File: config.mk
export PLATFORM = asap7
export DESIGN_NAME = lb2apb
export DESIGN_NICKNAME = d
export VERILOG_FILES = /design/src/rtl/lb2apb.sv
export SDC_FILE = /design/constraint.sdc
export NUM_CORES = 1
export LEC_CHECK = 0
export BUFFER_PORTS_ARGS = -buffer_cell BUFx2_ASAP7_75t_R
export CAP_MARGIN = 0
export CELL_PAD_IN_SITES_DETAIL_PLACEMENT = 1
export CELL_PAD_IN_SITES_GLOBAL_PLACEMENT = 1
export CORE_MARGIN = 1
export CORE_UTILIZATION = 39
export CORNER = BC
export DETAILED_ROUTE_END_ITERATION = 10
export PLACE_DENSITY_LB_ADDON = 0.1
export RECOVER_POWER = 100
export SYNTH_ARGS = -nofsm -noshare
export SYNTH_HDL_FRONTEND = slang
export SYNTH_SLANG_ARGS = --single-unit
export TNS_END_PERCENT = 100
File: constraint.sdc
# times in ps, capacitances in fF
create_clock -name clk -period 261 [get_ports clk]
set_clock_uncertainty 15 [all_clocks]
set_input_delay 52.2 -clock clk [delete_from_list [all_inputs] [get_ports clk]]
set_output_delay 52.2 -clock clk [all_outputs]
set_load 5 [all_outputs]
File: src/rtl/lb2apb.sv
// Local-bus to APB4 master bridge: one APB transfer per local-bus write/read
// request, with a programmable pready timeout so a dead slave cannot hang the initiator.
module lb2apb #(
  parameter int ADDR_W  = 16,
  parameter int DATA_W  = 32,
  parameter int STRB_W  = DATA_W / 8,
  parameter int TIMEOUT = 256
) (
  input  logic              clk,
  input  logic              rst,
  input  logic [ADDR_W-1:0] waddr,
  input  logic [DATA_W-1:0] wdata,
  input  logic [STRB_W-1:0] wstrb,
  input  logic              wen,
  output logic              wready,
  input  logic [ADDR_W-1:0] raddr,
  input  logic              ren,
  output logic [DATA_W-1:0] rdata,
  output logic              rvalid,
  output logic              err,
  output logic              psel,
  output logic              penable,
  output logic              pwrite,
  output logic [ADDR_W-1:0] paddr,
  output logic [DATA_W-1:0] pwdata,
  output logic [STRB_W-1:0] pstrb,
  input  logic [DATA_W-1:0] prdata,
  input  logic              pready,
  input  logic              pslverr
);

  localparam logic [1:0] IDLE   = 2'd0;
  localparam logic [1:0] SETUP  = 2'd1;
  localparam logic [1:0] ACCESS = 2'd2;
  localparam logic [1:0] DONE   = 2'd3;

  localparam int CNT_W = (TIMEOUT > 0) ? $clog2(TIMEOUT + 1) : 1;
  localparam logic [CNT_W-1:0] TMO_C = CNT_W'(TIMEOUT);

  logic [1:0]       state_r;
  logic [CNT_W-1:0] cnt_r;
  logic [CNT_W-1:0] cnt_inc_s;
  logic             timeout_s;

  // Next wait count and abort decision for the current ACCESS cycle.
  always_comb begin
    cnt_inc_s = cnt_r + CNT_W'(1'b1);
    if (TIMEOUT > 0) begin
      timeout_s = (cnt_inc_s == TMO_C);
    end else begin
      timeout_s = 1'b0;
    end
  end

  // Bridge FSM; every output is a register updated here.
  always_ff @(posedge clk) begin
    if (rst) begin
      state_r <= IDLE;
      cnt_r   <= '0;
      psel    <= 1'b0;
      penable <= 1'b0;
      pwrite  <= 1'b0;
      paddr   <= '0;
      pwdata  <= '0;
      pstrb   <= '0;
      rdata   <= '0;
      wready  <= 1'b0;
      rvalid  <= 1'b0;
      err     <= 1'b0;
    end else begin
      case (state_r)
        IDLE: begin
          // Writes win a tie; a held read is picked up on a later pass.
          if (wen) begin
            paddr   <= waddr;
            pwdata  <= wdata;
            pstrb   <= wstrb;
            pwrite  <= 1'b1;
            psel    <= 1'b1;
            cnt_r   <= '0;
            state_r <= SETUP;
          end else if (ren) begin
            paddr   <= raddr;
            pstrb   <= '0;
            pwrite  <= 1'b0;
            psel    <= 1'b1;
            cnt_r   <= '0;
            state_r <= SETUP;
          end
        end
        SETUP: begin
          penable <= 1'b1;
          state_r <= ACCESS;
        end
        ACCESS: begin
          if (pready) begin
            psel    <= 1'b0;
            penable <= 1'b0;
            if (!pwrite) begin
              rdata <= prdata;
            end
            err     <= pslverr;
            wready  <= pwrite;
            rvalid  <= ~pwrite;
            state_r <= DONE;
          end else if (timeout_s) begin
            psel    <= 1'b0;
            penable <= 1'b0;
            if (!pwrite) begin
              rdata <= '0;
            end
            err     <= 1'b1;
            wready  <= pwrite;
            rvalid  <= ~pwrite;
            state_r <= DONE;
          end else begin
            cnt_r <= cnt_inc_s;
          end
        end
        DONE: begin
          wready  <= 1'b0;
          rvalid  <= 1'b0;
          err     <= 1'b0;
          state_r <= IDLE;
        end
        default: begin
          psel    <= 1'b0;
          penable <= 1'b0;
          wready  <= 1'b0;
          rvalid  <= 1'b0;
          err     <= 1'b0;
          state_r <= IDLE;
        end
      endcase
    end
  end

endmodule

# Word-level counts from Yosys, hierarchy flattened
# Index checks and enable logic that the tools add are counted.
[totals] register_bits=101 in_bits=106 out_inout_bits=90 elab_cells=73
[op_classes] add_sub_neg=1 n_eq_ne=10 mux=35 n_bitwise=1 reduce_logical=14
[op_table] operator="2-to-1 mux 32 bit" n=4
[op_table] operator="2-to-1 mux 9 bit" n=4
[op_table] operator="2-to-1 mux 16 bit" n=2
[op_table] operator="case mux 9 bit (2 select lines)" n=1
[op_table] operator="2-to-1 mux 1 bit" n=12
[op_table] operator="case mux 1 bit (2 select lines)" n=5
[op_table] operator="AND reduction 2 bit" n=5
[op_table] operator="nonzero test 2 bit" n=5
[op_table] operator="adder 9 x 1 -> 9 bit, second input constant" n=1
[op_table] operator="equality test 9 bit, second input constant" n=1
[op_table] operator="2-to-1 mux 2 bit" n=4
[op_table] operator="2-to-1 mux 4 bit" n=2
[op_table] operator="!= test 2 bit, second input constant" n=4
[op_table] operator="case mux 2 bit (4 select lines)" n=1
[op_table] operator="AND reduction 4 bit" n=2
[op_table] operator="!= test 3 bit, second input constant" n=2
[op_table] operator="equality test 2 bit, second input constant" n=2
[op_table] operator="AND reduction 3 bit" n=1
[op_table] operator="equality test 2 x 1 -> 1 bit, second input constant" n=1
[op_table] operator="logical NOT 2 bit" n=1
[op_table] operator="NOT 1 bit" n=1

# Logic depth before layout (Yosys ltp)
# Gate-level depths: netlist (run 1).
[logic_depth] ltp_word=5 ltp_mapped=6 ltp_nobuf=4

# Worst setup path before layout (run 1)
# No wires, ideal clock.
[synth_path] path_type="input to register" startpoint="input pready" endpoint="register rdata[0]" setup_time_ps=6.9 arrival_time_ps=178.8 slack_ps=60.3 path_stages=6 path_buffers=2 cell_sequence="BUFx3 -> INVx1 -> OR4x1 -> BUFx2 -> OA211x2 -> OA21x2"
[synth_between] elab_chain_cells=2
[synth_lines] item="start, declared" line_no="28" source="input logic pready,"
[synth_lines] item="!= test 2 bit (no line) / nonzero test 2 bit (equally long branches)"
[synth_lines] item="AND reduction 4 bit (no line)"
[synth_lines] item="end signal, assigned" line_no="100" source="rdata <= prdata;"
[synth_lines] item="end, declared" line_no="18" source="output logic [DATA_W-1:0] rdata,"
# Parallel ways exist; a longest one is shown, timed or not.
# A chain may end at the register's enable or synchronous reset.

# Final worst setup path (run 1)
[layout_path] startpoint="register state_r[0]" endpoint="register rdata[31]"
[layout_between] elab_chain_cells=2
[layout_lines] item="start, declared" line_no="40" source="logic [1:0] state_r;"
[layout_lines] item="start signal, assigned" line_no="58" source="state_r <= IDLE;"
[layout_lines] item="start signal, assigned" line_no="81" source="state_r <= SETUP;"
[layout_lines] item="start signal, assigned" line_no="88" source="state_r <= SETUP;"
[layout_lines] item="equality test 2 bit" line_no="71" source="case (state_r)"
[layout_lines] item="AND reduction 4 bit (no line)"
# Every way passes these cells.

==> results_tabular.tex, run 1 <==
\begin{tabular}{lr}
\hline
Metric & Value \\
\hline
\multicolumn{2}{l}{\textbf{Final layout}} \\
\quad Number of fillers in the final layout & 1280 \\
\quad Area of all placed cells without fillers & 87.2 µm² \\
\quad Number of nets at the end of the flow & around 840 \\
\quad P\&R area growth vs syn & 22.6\% \\
\quad Number of diodes added for antenna fixing & 0 \\
\quad Fraction of layout cells with a size suffix above 1 & between 50\% and 60\% \\
\multicolumn{2}{l}{\textbf{Floorplan}} \\
\quad Overall die area & $\sim$240 µm² \\
\quad Core Region & between 150 and 200 µm² \\
\quad Floorplan die height & 15.5 µm \\
\quad Effective utilization at floorplan & 40.0\% \\
\quad Number of placement rows & $\sim$50 \\
\quad Die outline width & 15.5 µm \\
\quad Number of top-level pins & 196 \\
\multicolumn{2}{l}{\textbf{CTS}} \\
\quad CTS Root Cell & BUFx4\_ASAP7\_75t\_R \\
\quad TritonCTS clock tree & done \\
\quad Setup repair bufs after CTS & 0 \\
\quad Hold-fix buffers at CTS & 0 \\
\quad Buffers from clock root to sink, at most & 2 \\
\quad CTS buffer count & 9 \\
\quad Clock slew at reported path FFs & about 24 ps \\
\quad CTS resizes & 0 \\
\quad H-tree levels & 3 \\
\quad Later-pin clock latency in the skew report & 50 ps \\
\quad Sink count of the clock tree & 101 \\
\multicolumn{2}{l}{\textbf{GRT}} \\
\quad Via count of the first global-routing pass & between 5000 and 6000 \\
\quad Total congestion overflow & 0 \\
\quad Overall routing resource usage & a little under a tenth \\
\quad Pin count of the biggest net entering global routing & 40 \\
\quad Wire length of the first global-routing pass & 2.90 mm \\
\multicolumn{2}{l}{\textbf{Timing}} \\
\quad Count of final max-slew check failures & 0 \\
\quad Final setup margin & between 20 and 30 ps \\
\quad Max Fclk & 4290 MHz \\
\quad Fin crit share & 89.2\% \\
\quad Hold violation count in the final report & 0 \\
\quad Unrepaired setup endpoints after global routing & false \\
\quad Transition time of the tightest slew-check pin & around 95 ps \\
\quad Post-route setup TNS & 0 ps \\
\quad Clock period minus final worst setup slack & 233 ps \\
\quad Slew margin rel. & 70.4\% \\
\quad Number of failing setup endpoints in the final timing report & 0 \\
\multicolumn{2}{l}{\textbf{Detailed routing}} \\
\quad Number of design-rule violations left by the first detailed-router iteration & between 150 and 200 \\
\quad Post-detailed-route via-to-cell ratio & 7.05 \\
\quad Post-detailed-route wirelength per cell & 2.22 µm \\
\quad Number of routed nets with antenna violations & 0 \\
\quad DRC viols & 0 \\
\quad First-pass iteration count of the detailed router & 4 \\
\quad Wire length reported by the detailed router & 1.87 mm \\
\quad Total number of vias & slightly below 6000 \\
\multicolumn{2}{l}{\textbf{Placement}} \\
\quad Post-placement setup slack & approximately 33 ps \\
\quad Placed Area & 85.5 µm² \\
\quad Weighted congestion reported at the end of routability-driven placement & roughly 0.56 \\
\quad Port bufs & about 200 \\
\quad Half-perimeter wire length after placement & 1.35 mm \\
\multicolumn{2}{l}{\textbf{Synthesis}} \\
\quad Post-synthesis area per instance & 0.125 µm² \\
\quad Yosys Warn Count & 1 \\
\quad Most used flip-flop cell after synthesis & DFFHQNx1\_ASAP7\_75t\_R \\
\quad Summed instance area of the synthesized netlist & 71.2 µm² \\
\quad Sequential fraction of the synthesis area & between 40\% and 50\% \\
\quad Cells after Synth & roughly 570 \\
\quad Synthesized flop and latch total & 101 \\
\quad Share of synthesized flip-flops with an asynchronous set or reset & 0\% \\
\quad Syn Nets & $\sim$670 \\
\quad Number of library cell types mapped by synthesis & 32 \\
\multicolumn{2}{l}{\textbf{Setup path}} \\
\quad Setup Crit Path Kind & reg2reg \\
\quad Critical path launch point type & register \\
\quad Maximum cell stage delay along the critical path & 70 ps \\
\quad Setup crit end kind & register \\
\quad Data required, critical path & 296 ps \\
\quad Critical path data arrival time & 267 ps \\
\quad Family with the most delay on the worst path & simple AND/OR/NAND/NOR gates \\
\quad Slowest stage cell, crit path & OR5x2\_ASAP7\_75t\_R \\
\quad Critical path buffers and inverters & 1 \\
\quad CP cell instances & INVx1, OR5x2, OA211x2, OA21x2 \\
\quad Largest fanout on the critical path & 32 \\
\multicolumn{2}{l}{\textbf{Pwr}} \\
\quad Power per standard cell area & 16700 nW/µm² \\
\quad Cell leakage power & 50.9 nW \\
\quad Total power & 1.45 mW \\
\quad Worst IR drop on VDD & just over 0.004 V \\
\multicolumn{2}{l}{\textbf{Outcome}} \\
\quad Status & finished, final reports clean \\
\multicolumn{2}{l}{\textbf{Flow run}} \\
\quad Max Cap Viol & 0 \\
\multicolumn{2}{l}{\textbf{Hold path}} \\
\quad Hold Crit Class & in2reg \\
\hline
\end{tabular}
## sequential cells by signal (all words and copies together), names as in the netlist
register and flops:
rdata 32, rvalid 1, cnt_r 9, pwrite 1
wready 1, penable 1, pstrb 4, psel 1
err 1, state_r 2, pwdata 32, paddr 16
## synthesized netlist by cell type, types with 5 or more instances
cell / n / area, µm²
OA211x2_ASAP7_75t_R: 88 / 10.3
AOI211x1_ASAP7_75t_R: 18 / 3.15
NOR2x1_ASAP7_75t_R: 8 / 0.700
OAI22x1_ASAP7_75t_R: 5 / 0.729
OA21x2_ASAP7_75t_R: 36 / 3.67
INVx1_ASAP7_75t_R: 123 / 5.38
AND4x1_ASAP7_75t_R: 32 / 3.27
DFFHQNx1_ASAP7_75t_R: 101 / 29.5
BUFx2_ASAP7_75t_R: 42 / 3.06
AND2x2_ASAP7_75t_R: 6 / 0.525
NAND2x1_ASAP7_75t_R: 20 / 1.75
AO21x1_ASAP7_75t_R: 35 / 3.06
OR3x1_ASAP7_75t_R: 8 / 0.700
BUFx6f_ASAP7_75t_R: 5 / 0.729
OR2x2_ASAP7_75t_R: 10 / 0.875
## final timing paths
kind | start | endpoint | slack [ps] | cells past startpoint
worst min register to register | paddr[13] | paddr[13] | 26 | 1
worst max-delay path | state_r[0] | rdata[31] | 28 | 4
worst max register to register | state_r[0] | rdata[31] | 28 | 4
worst min-delay path | wdata[11] | pwdata[11] | 4 | 2
## layout by cell type, fill, tap and decap left out, drive strengths merged, types with 10 or more instances in the layout
master / synthesis / routed
BUF: 50 / 219
INV: 124 / 129
DFFHQN: 101 / 101
OA211: 88 / 88
OA21: 36 / 36
AO21: 35 / 35
AND4: 33 / 33
NAND2: 20 / 20
AOI211: 18 / 18
OR2: 10 / 10
## metrics by stage
| stage | util, % | hold WS (ps) | instances |
|---|---|---|---|
| 3_3_place_gp | 48.1 | 25.3 | 824 |
| 3_5_place_dp | 48.1 | 25.2 | 824 |
| 2_1_floorplan | - | 24.0 | 568 |
| 5_1_grt | 49.0 | 0.272 | 840 |
| 4_1_cts | 49.1 | 2.41 | 840 |
| 6_report | 49.0 | 3.75 | 840 |
## where the power goes
group	internal (mW)	switching, mW
sequential	0.652	0.0234
combinational	0.185	0.241
clock	0.134	0.219
## cell families (layout without fill, tap and decap cells)
kind of cell | after synthesis | count (layout) | synth area share [%]
AOI/OAI and AO/OA | 196 | 196 | 32.2
DFF | 101 | 101 | 41.4
buffers and inverters | 174 | 348 | 13.4
and+or+nand+nor | 97 | 97 | 13.1
## layer usage
metal / track usage, % / vias to the layer above / wire (µm)
M1: - / 2292 / -
M6: 0 / 0 / 0
M2: 19.1 / 3152 / 691
M7: 0 / - / 0
M5: 3.98 / 0 / 117
M4: 4.68 / 121 / 214
M3: 17.8 / 361 / 842
## final cells by class
type / instances / area [µm²] / share of cell area, %
clock inverter: 5 / 0.510 / 0.585
sequential: 101 / 29.5 / 33.8
tap: 98 / 2.86 / 3.28
timing repair buffer: 208 / 15.6 / 17.8
inverter: 124 / 5.42 / 6.22
multi-input combinational: 293 / 32.2 / 36.9
clock buffer: 11 / 1.27 / 1.45
## worst reg2reg max path, stage delays in order, from the launching register on
cell	delay, ps
DFFHQNx1_ASAP7_75t_R	56
INVx1_ASAP7_75t_R	21
OR5x2_ASAP7_75t_R	70
OA211x2_ASAP7_75t_R	54
OA21x2_ASAP7_75t_R	17
(Power assumes the default switching activity.)
==> run 2: changes to the inputs <==
- CORE_MARGIN: 1 -> unset
- HOLD_SLACK_MARGIN: unset -> 6.0
==> run 2 against run 1 <==
  * Core utilization grew 1.5 points
  * Cell count increased by 4.3%
  * Critical path depth did not move
  * Sequential power is essentially flat
  * Register-to-register slack is essentially flat
  * First-iteration DRC count did not move
  * Die area stayed put
  * Maximum frequency shrank 0.57%
  * Via count up 2.6%
  * Sequential share of layout area decreased by 0.99 points
  * Non-clock buffer count up 36
  * Largest power group unchanged
  * Highest routed layer unchanged
==> results_tabular.tex, run 2 (synthesis results as in run 1) <==
\begin{tabular}{lr}
\hline
Metric & Value \\
\hline
\multicolumn{2}{l}{\textbf{Outcome}} \\
\quad Status & finished, final reports clean \\
\multicolumn{2}{l}{\textbf{Timing}} \\
\quad Post-route setup TNS & 0 ps \\
\quad Clock period minus final worst setup slack & 234 ps \\
\quad Count of final max-slew check failures & 0 \\
\quad Unrepaired setup endpoints after global routing & false \\
\quad Transition time of the tightest slew-check pin & 93.8 ps \\
\quad Fin crit share & 89.8\% \\
\quad Hold violation count in the final report & 0 \\
\quad Max Fclk & 4270 MHz \\
\quad Number of failing setup endpoints in the final timing report & 0 \\
\quad Slew margin rel. & a little over two thirds \\
\multicolumn{2}{l}{\textbf{CTS}} \\
\quad H-tree levels & 3 \\
\quad Buffers from clock root to sink, at most & 2 \\
\quad CTS Root Cell & BUFx4\_ASAP7\_75t\_R \\
\quad TritonCTS clock tree & done \\
\quad CTS buffer count & 9 \\
\quad Setup repair bufs after CTS & 0 \\
\quad Later-pin clock latency in the skew report & 50 ps \\
\quad Hold-fix buffers at CTS & 35 \\
\quad CTS resizes & 0 \\
\quad Clock slew at reported path FFs & $\sim$23 ps \\
\quad Sink count of the clock tree & a little over 100 \\
\multicolumn{2}{l}{\textbf{Final layout}} \\
\quad Top Registers & pwdata x32, rdata x32, paddr x16 \\
\quad P\&R area growth vs syn & 26.3\% \\
\quad Number of nets at the end of the flow & approximately 880 \\
\quad Number of diodes added for antenna fixing & 0 \\
\quad Core utilization of the finished layout & 50.5\% \\
\quad Commonest non-fill, non-tap cells in the layout & 233 x BUFx2\_ASAP7\_75t\_R, 124 x INVx1\_ASAP7\_75t\_R, 101 x DFFHQNx1\_ASAP7\_75t\_R \\
\quad Fraction of layout cells with a size suffix above 1 & 52.4\% \\
\quad Most frequent standard cell in the layout excluding fill and tap cells & BUFx2\_ASAP7\_75t\_R \\
\quad Area of all placed cells without fillers & 89.9 µm² \\
\multicolumn{2}{l}{\textbf{Floorplan}} \\
\quad Die outline width & 15.5 µm \\
\quad Overall die area & 240 µm² \\
\quad Effective utilization at floorplan & 40.0\% \\
\quad Core Region & 178 µm² \\
\quad Number of placement rows & between 40 and 50 \\
\quad Number of top-level pins & around 200 \\
\quad Floorplan die height & between 15 and 20 µm \\
\multicolumn{2}{l}{\textbf{Pwr}} \\
\quad Cell leakage power & 52.5 nW \\
\quad Combinational cell fraction of total power & 29.9\% \\
\quad Fraction of power spent switching nets & around 33\% \\
\quad Flop pwr share & 46.0\% \\
\quad Net Switching & roughly 0.49 mW \\
\quad Total power & 1.47 mW \\
\quad Power share of the clock group & 24.1\% \\
\quad Worst IR drop on VDD & 0.00436 V \\
\quad Pint & between 0.9 and 1 mW \\
\quad Power per standard cell area & 16300 nW/µm² \\
\multicolumn{2}{l}{\textbf{Setup path}} \\
\quad Timing startpoint of the critical path & state\_r[0] \\
\quad Source of the worst register-to-register timing path & state\_r[0] \\
\quad Reg2reg end & rdata[31] \\
\quad Worst Reg2Reg Path Length in Cells & 4 \\
\quad Critical path launch point type & register \\
\quad Data required, critical path & between 200 and 300 ps \\
\quad CP Capture Point & rdata[31] \\
\quad Slack of the worst reg-to-reg path & 27 ps \\
\quad Setup Crit Path Kind & reg2reg \\
\quad Largest fanout on the critical path & 32 \\
\quad Setup crit end kind & register \\
\quad Critical path data arrival time & approximately 270 ps \\
\multicolumn{2}{l}{\textbf{GRT}} \\
\quad Pin count of the biggest net entering global routing & 40 \\
\quad M4 demand-to-capacity share in global routing & roughly 4.4\% \\
\quad Via count of the first global-routing pass & $\sim$6000 \\
\quad Wire length of the first global-routing pass & 3.00 mm \\
\quad GR peak layer & M2 \\
\quad Total congestion overflow & 0 \\
\quad GR M2 Demand/Resource & 19.9\% \\
\quad Overall routing resource usage & 9.56\% \\
\quad M3 global-route usage & between 15 and 20\% \\
\multicolumn{2}{l}{\textbf{Flow run}} \\
\quad Max Cap Viol & 0 \\
\multicolumn{2}{l}{\textbf{Detailed routing}} \\
\quad Wire length reported by the detailed router & 1.91 mm \\
\quad DRC viols & 0 \\
\quad Post-detailed-route via-to-cell ratio & 6.94 \\
\quad First-pass iteration count of the detailed router & 4 \\
\quad Number of routed nets with antenna violations & 0 \\
\quad Total number of vias & 6078 \\
\quad Post-detailed-route wirelength per cell & 2.18 µm \\
\quad Number of design-rule violations left by the first detailed-router iteration & roughly 160 \\
\multicolumn{2}{l}{\textbf{Placement}} \\
\quad Port bufs & 195 \\
\quad Placed Area & 85.5 µm² \\
\quad Half-perimeter wire length after placement & 1.35 mm \\
\quad Weighted congestion reported at the end of routability-driven placement & 0.565 \\
\multicolumn{2}{l}{\textbf{Hold path}} \\
\quad Hold Crit Class & in2reg \\
\hline
\end{tabular}
-- run 2: cell type report --
type	instances	area (µm²)
fillers	1295	88.0
multi-input cells	293	32.2
flip-flops and latches	101	29.5
repair buffers	244	18.2
inverters	124	5.42
well taps	98	2.86
clock buffers	11	1.27
clock inverters	5	0.510
-- run 2: worst min-delay path by stage --
stage | startpoint | to | slack, ps | depth (start not counted)
after CTS | wstrb[2] | pstrb[2] | 6 | 4
final | wstrb[2] | pstrb[2] | 8 | 4
after global routing | wstrb[2] | pstrb[2] | 6 | 4
after detailed placement | paddr[13] | paddr[13] | 25 | 1
after floorplan | paddr[0] | paddr[0] | 24 | 1
after global placement | paddr[12] | paddr[12] | 25 | 1
-- run 2: worst max-delay path: stages (launching register included) --
cell                  delay [ps]
DFFHQNx1_ASAP7_75t_R          56
INVx1_ASAP7_75t_R             21
OR5x2_ASAP7_75t_R             69
OA211x2_ASAP7_75t_R           41
OA21x2_ASAP7_75t_R            17
-- run 2: power by group through the flow --
stage          logic, mW  registers (mW)  clock network, mW
3_3_place_gp       0.425           0.698                  0
3_5_place_dp       0.429           0.699                  0
5_1_grt            0.458           0.678              0.373
2_1_floorplan      0.321           0.693                  0
6_report           0.439           0.675              0.353
4_1_cts            0.442           0.676              0.358
-- run 2: metrics by stage --
stage / hold slack [ps] / cells / setup slack [ps]
5_1_grt: 6.02 / 876 / 23.8
3_5_place_dp: 25.2 / 824 / 33.1
2_1_floorplan: 24.0 / 568 / 60.3
3_3_place_gp: 25.3 / 824 / 35.1
4_1_cts: 6.15 / 875 / 34.4
6_report: 7.86 / 876 / 26.7
-- run 2: per-layer routing --
metal  wire length [µm]  share of wire (%)
M2                  709                 37
M3                  869                 46
M4                  213                 11
M5                  114                6.0
M6                    0                  0
M7                    0                  0
==> run 3: changes to the inputs <==
- RECOVER_POWER: 100 -> 50
- REMOVE_ABC_BUFFERS: unset -> 1
==> run 3 against run 2 <==
  * Register-to-register slack gained 8 ps
  * Sequential share of layout area grew 0.17 points
  * Die area is the same
  * Critical path depth grew 1
  * First-iteration DRC count grew 0.63%
  * Maximum frequency grew 3.4%
  * Via count shrank 0.76%
  * Critical endpoint unchanged
  * Power shrank 2.5%
  * Non-clock buffer count shrank 2
==> results_tabular.tex, run 3 (synthesis results as in run 1) <==
\begin{tabular}{lr}
\hline
Metric & Value \\
\hline
\multicolumn{2}{l}{\textbf{Floorplan}} \\
\quad Overall die area & approximately 240 µm² \\
\quad Core Region & 178 µm² \\
\quad Number of top-level pins & 196 \\
\quad Effective utilization at floorplan & roughly two fifths \\
\quad Floorplan die height & around 16 µm \\
\quad Number of placement rows & 49 \\
\quad Die outline width & 15.5 µm \\
\multicolumn{2}{l}{\textbf{Pwr}} \\
\quad Cell leakage power & 52.2 nW \\
\quad Worst IR drop on VDD & 0.00363 V \\
\quad Power per standard cell area & about 16000 nW/µm² \\
\multicolumn{2}{l}{\textbf{Final layout}} \\
\quad Number of diodes added for antenna fixing & 0 \\
\quad Final Non-Filler Cells & 872 \\
\quad Fraction of layout cells with a size suffix above 1 & a little over half \\
\quad Number of nets at the end of the flow & between 800 and 900 \\
\quad Top Registers & pwdata x32, rdata x32, paddr x16 \\
\quad Commonest non-fill, non-tap cells in the layout & 232 x BUFx2\_ASAP7\_75t\_R, 123 x INVx1\_ASAP7\_75t\_R, 101 x DFFHQNx1\_ASAP7\_75t\_R \\
\quad Most frequent standard cell in the layout excluding fill and tap cells & BUFx2\_ASAP7\_75t\_R \\
\quad P\&R area growth vs syn & 25.7\% \\
\multicolumn{2}{l}{\textbf{Placement}} \\
\quad Number of placed instances, taps included & 825 \\
\quad Weighted congestion reported at the end of routability-driven placement & 0.566 \\
\quad Half-perimeter wire length after placement & 1.35 mm \\
\quad Port bufs & 195 \\
\multicolumn{2}{l}{\textbf{CTS}} \\
\quad CTS buffer count & 9 \\
\quad H-tree levels & 3 \\
\quad TritonCTS clock tree & done \\
\quad CTS Root Cell & BUFx4\_ASAP7\_75t\_R \\
\quad Later-pin clock latency in the skew report & 49 ps \\
\quad CTS resizes & 0 \\
\quad Clock slew at reported path FFs & 21 ps \\
\quad Sink count of the clock tree & 101 \\
\quad Buffers from clock root to sink, at most & 2 \\
\multicolumn{2}{l}{\textbf{Hold path}} \\
\quad Hold Crit Class & in2reg \\
\quad Worst hold path endpoint & pwrite \\
\quad Worst Hold Path Cells & 3 \\
\quad Hold Crit Start & ren \\
\multicolumn{2}{l}{\textbf{Timing}} \\
\quad Transition time of the tightest slew-check pin & approximately 120 ps \\
\quad Count of final max-slew check failures & 0 \\
\quad Hold violation count in the final report & 0 \\
\quad Slew margin rel. & 63.9\% \\
\quad Max Fclk & 4410 MHz \\
\quad Clock period minus final worst setup slack & roughly 230 ps \\
\quad Unrepaired setup endpoints after global routing & false \\
\quad Number of failing setup endpoints in the final timing report & 0 \\
\quad Fin crit share & 86.8\% \\
\quad Final-layout worst hold slack & 8.15 ps \\
\multicolumn{2}{l}{\textbf{Setup path}} \\
\quad Critical path launch point type & register \\
\quad Slack of the worst reg-to-reg path & 34 ps \\
\quad Data required, critical path & $\sim$290 ps \\
\quad Largest fanout on the critical path & 24 \\
\quad Reg2reg end & rdata[31] \\
\quad Setup crit end kind & register \\
\quad Source of the worst register-to-register timing path & state\_r[0] \\
\quad Critical path data arrival time & 260 ps \\
\quad Setup Crit Path Kind & reg2reg \\
\quad Maximum cell stage delay along the critical path & $\sim$56 ps \\
\quad CP cell instances & INVx1, OR5x2, BUFx6f, OA211x2, OA21x2 \\
\quad Slowest stage cell, crit path & DFFHQNx1\_ASAP7\_75t\_R \\
\quad Worst Reg2Reg Path Length in Cells & 5 \\
\multicolumn{2}{l}{\textbf{Detailed routing}} \\
\quad Total number of vias & a little over 6000 \\
\quad First-pass iteration count of the detailed router & 3 \\
\quad Number of routed nets with antenna violations & 0 \\
\quad DRC viols & 0 \\
\quad Post-detailed-route wirelength per cell & 2.19 µm \\
\quad Wire length reported by the detailed router & 1.91 mm \\
\quad Number of design-rule violations left by the first detailed-router iteration & 160 \\
\quad Post-detailed-route via-to-cell ratio & 6.92 \\
\multicolumn{2}{l}{\textbf{Outcome}} \\
\quad Status & finished, final reports clean \\
\multicolumn{2}{l}{\textbf{Flow run}} \\
\quad Max Cap Viol & 0 \\
\multicolumn{2}{l}{\textbf{GRT}} \\
\quad Via count of the first global-routing pass & 6075 \\
\quad Total congestion overflow & 0 \\
\quad Wire length of the first global-routing pass & 3.02 mm \\
\quad Overall routing resource usage & 9.59\% \\
\quad Pin count of the biggest net entering global routing & 46 \\
\hline
\end{tabular}
==> run 3: cell types whose count changed in the layout (fill, tap and decap cells not counted), sizes merged <==
cell  previous run  this run
INV            129       125
==> run 3: how the worst max path moves through the flow <==
stage / from / end / slack, ps / depth (start not counted)
final: state_r[0] / rdata[31] / 34 / 5
after global routing: state_r[1] / cnt_r[2] / 30 / 4
after CTS: cnt_r[0] / cnt_r[4] / 37 / 4
after detailed placement: wen / cnt_r[7] / 31 / 6
after global placement: wen / cnt_r[7] / 33 / 6
after floorplan: pwrite / rdata[0] / -21 / 4
==> run 3: stage by stage <==
stage | setup slack, ps | setup TNS [ps] | total power, mW | util, % | area (µm²)
5_1_grt | 29.9 | 0 | 1.47 | 50.3 | 89.4
3_3_place_gp | 32.6 | 0 | 1.12 | 48.1 | 85.5
2_1_floorplan | -21.0 | -671 | 0.981 | - | 67.1
4_1_cts | 37.2 | 0 | 1.44 | 50.2 | 89.4
6_report | 34.4 | 0 | 1.43 | 50.3 | 89.4
3_5_place_dp | 31.5 | 0 | 1.13 | 48.1 | 85.5
==> run 3: timing repair <==
item                                   4_1_cts  5_1_grt
setup buffers                                0        0
hold buffers                                32        1
endpoints found under the hold margin       32        1
==> run 3: area by class of cell <==
type / count / area, µm²
fill: 1292 / 88.5
multi-input combinational: 293 / 32.2
inverter: 124 / 5.44
timing repair buffer: 242 / 18.0
tap: 98 / 2.86
clock inverter: 1 / 0.0729
clock buffer: 13 / 1.41
sequential: 101 / 29.5
==> run 3: layer usage <==
| layer | wire length [µm] | track usage, % |
|---|---|---|
| M7 | 0 | 0 |
| M4 | 154 | 3.07 |
| M3 | 911 | 18.9 |
| M6 | 0 | 0 |
| M2 | 738 | 20.7 |
| M5 | 109 | 4.13 |
==> run 3: report_power, final <==
| part | total [mW] | switching [mW] | internal [mW] |
|---|---|---|---|
| Combinational | 0.436 | 0.243 | 0.193 |
| Sequential | 0.675 | 0.0233 | 0.652 |
| Clock | 0.320 | 0.190 | 0.130 |
==> run 3: worst max-delay path: cells and delay by family (launching register included) <==
kind | cells | cell delay (ps)
AO/OA/AOI/OAI | 2 | 45
buffers and inverters | 2 | 45
flip-flops | 1 | 56
AND/OR/NAND/NOR | 1 | 54
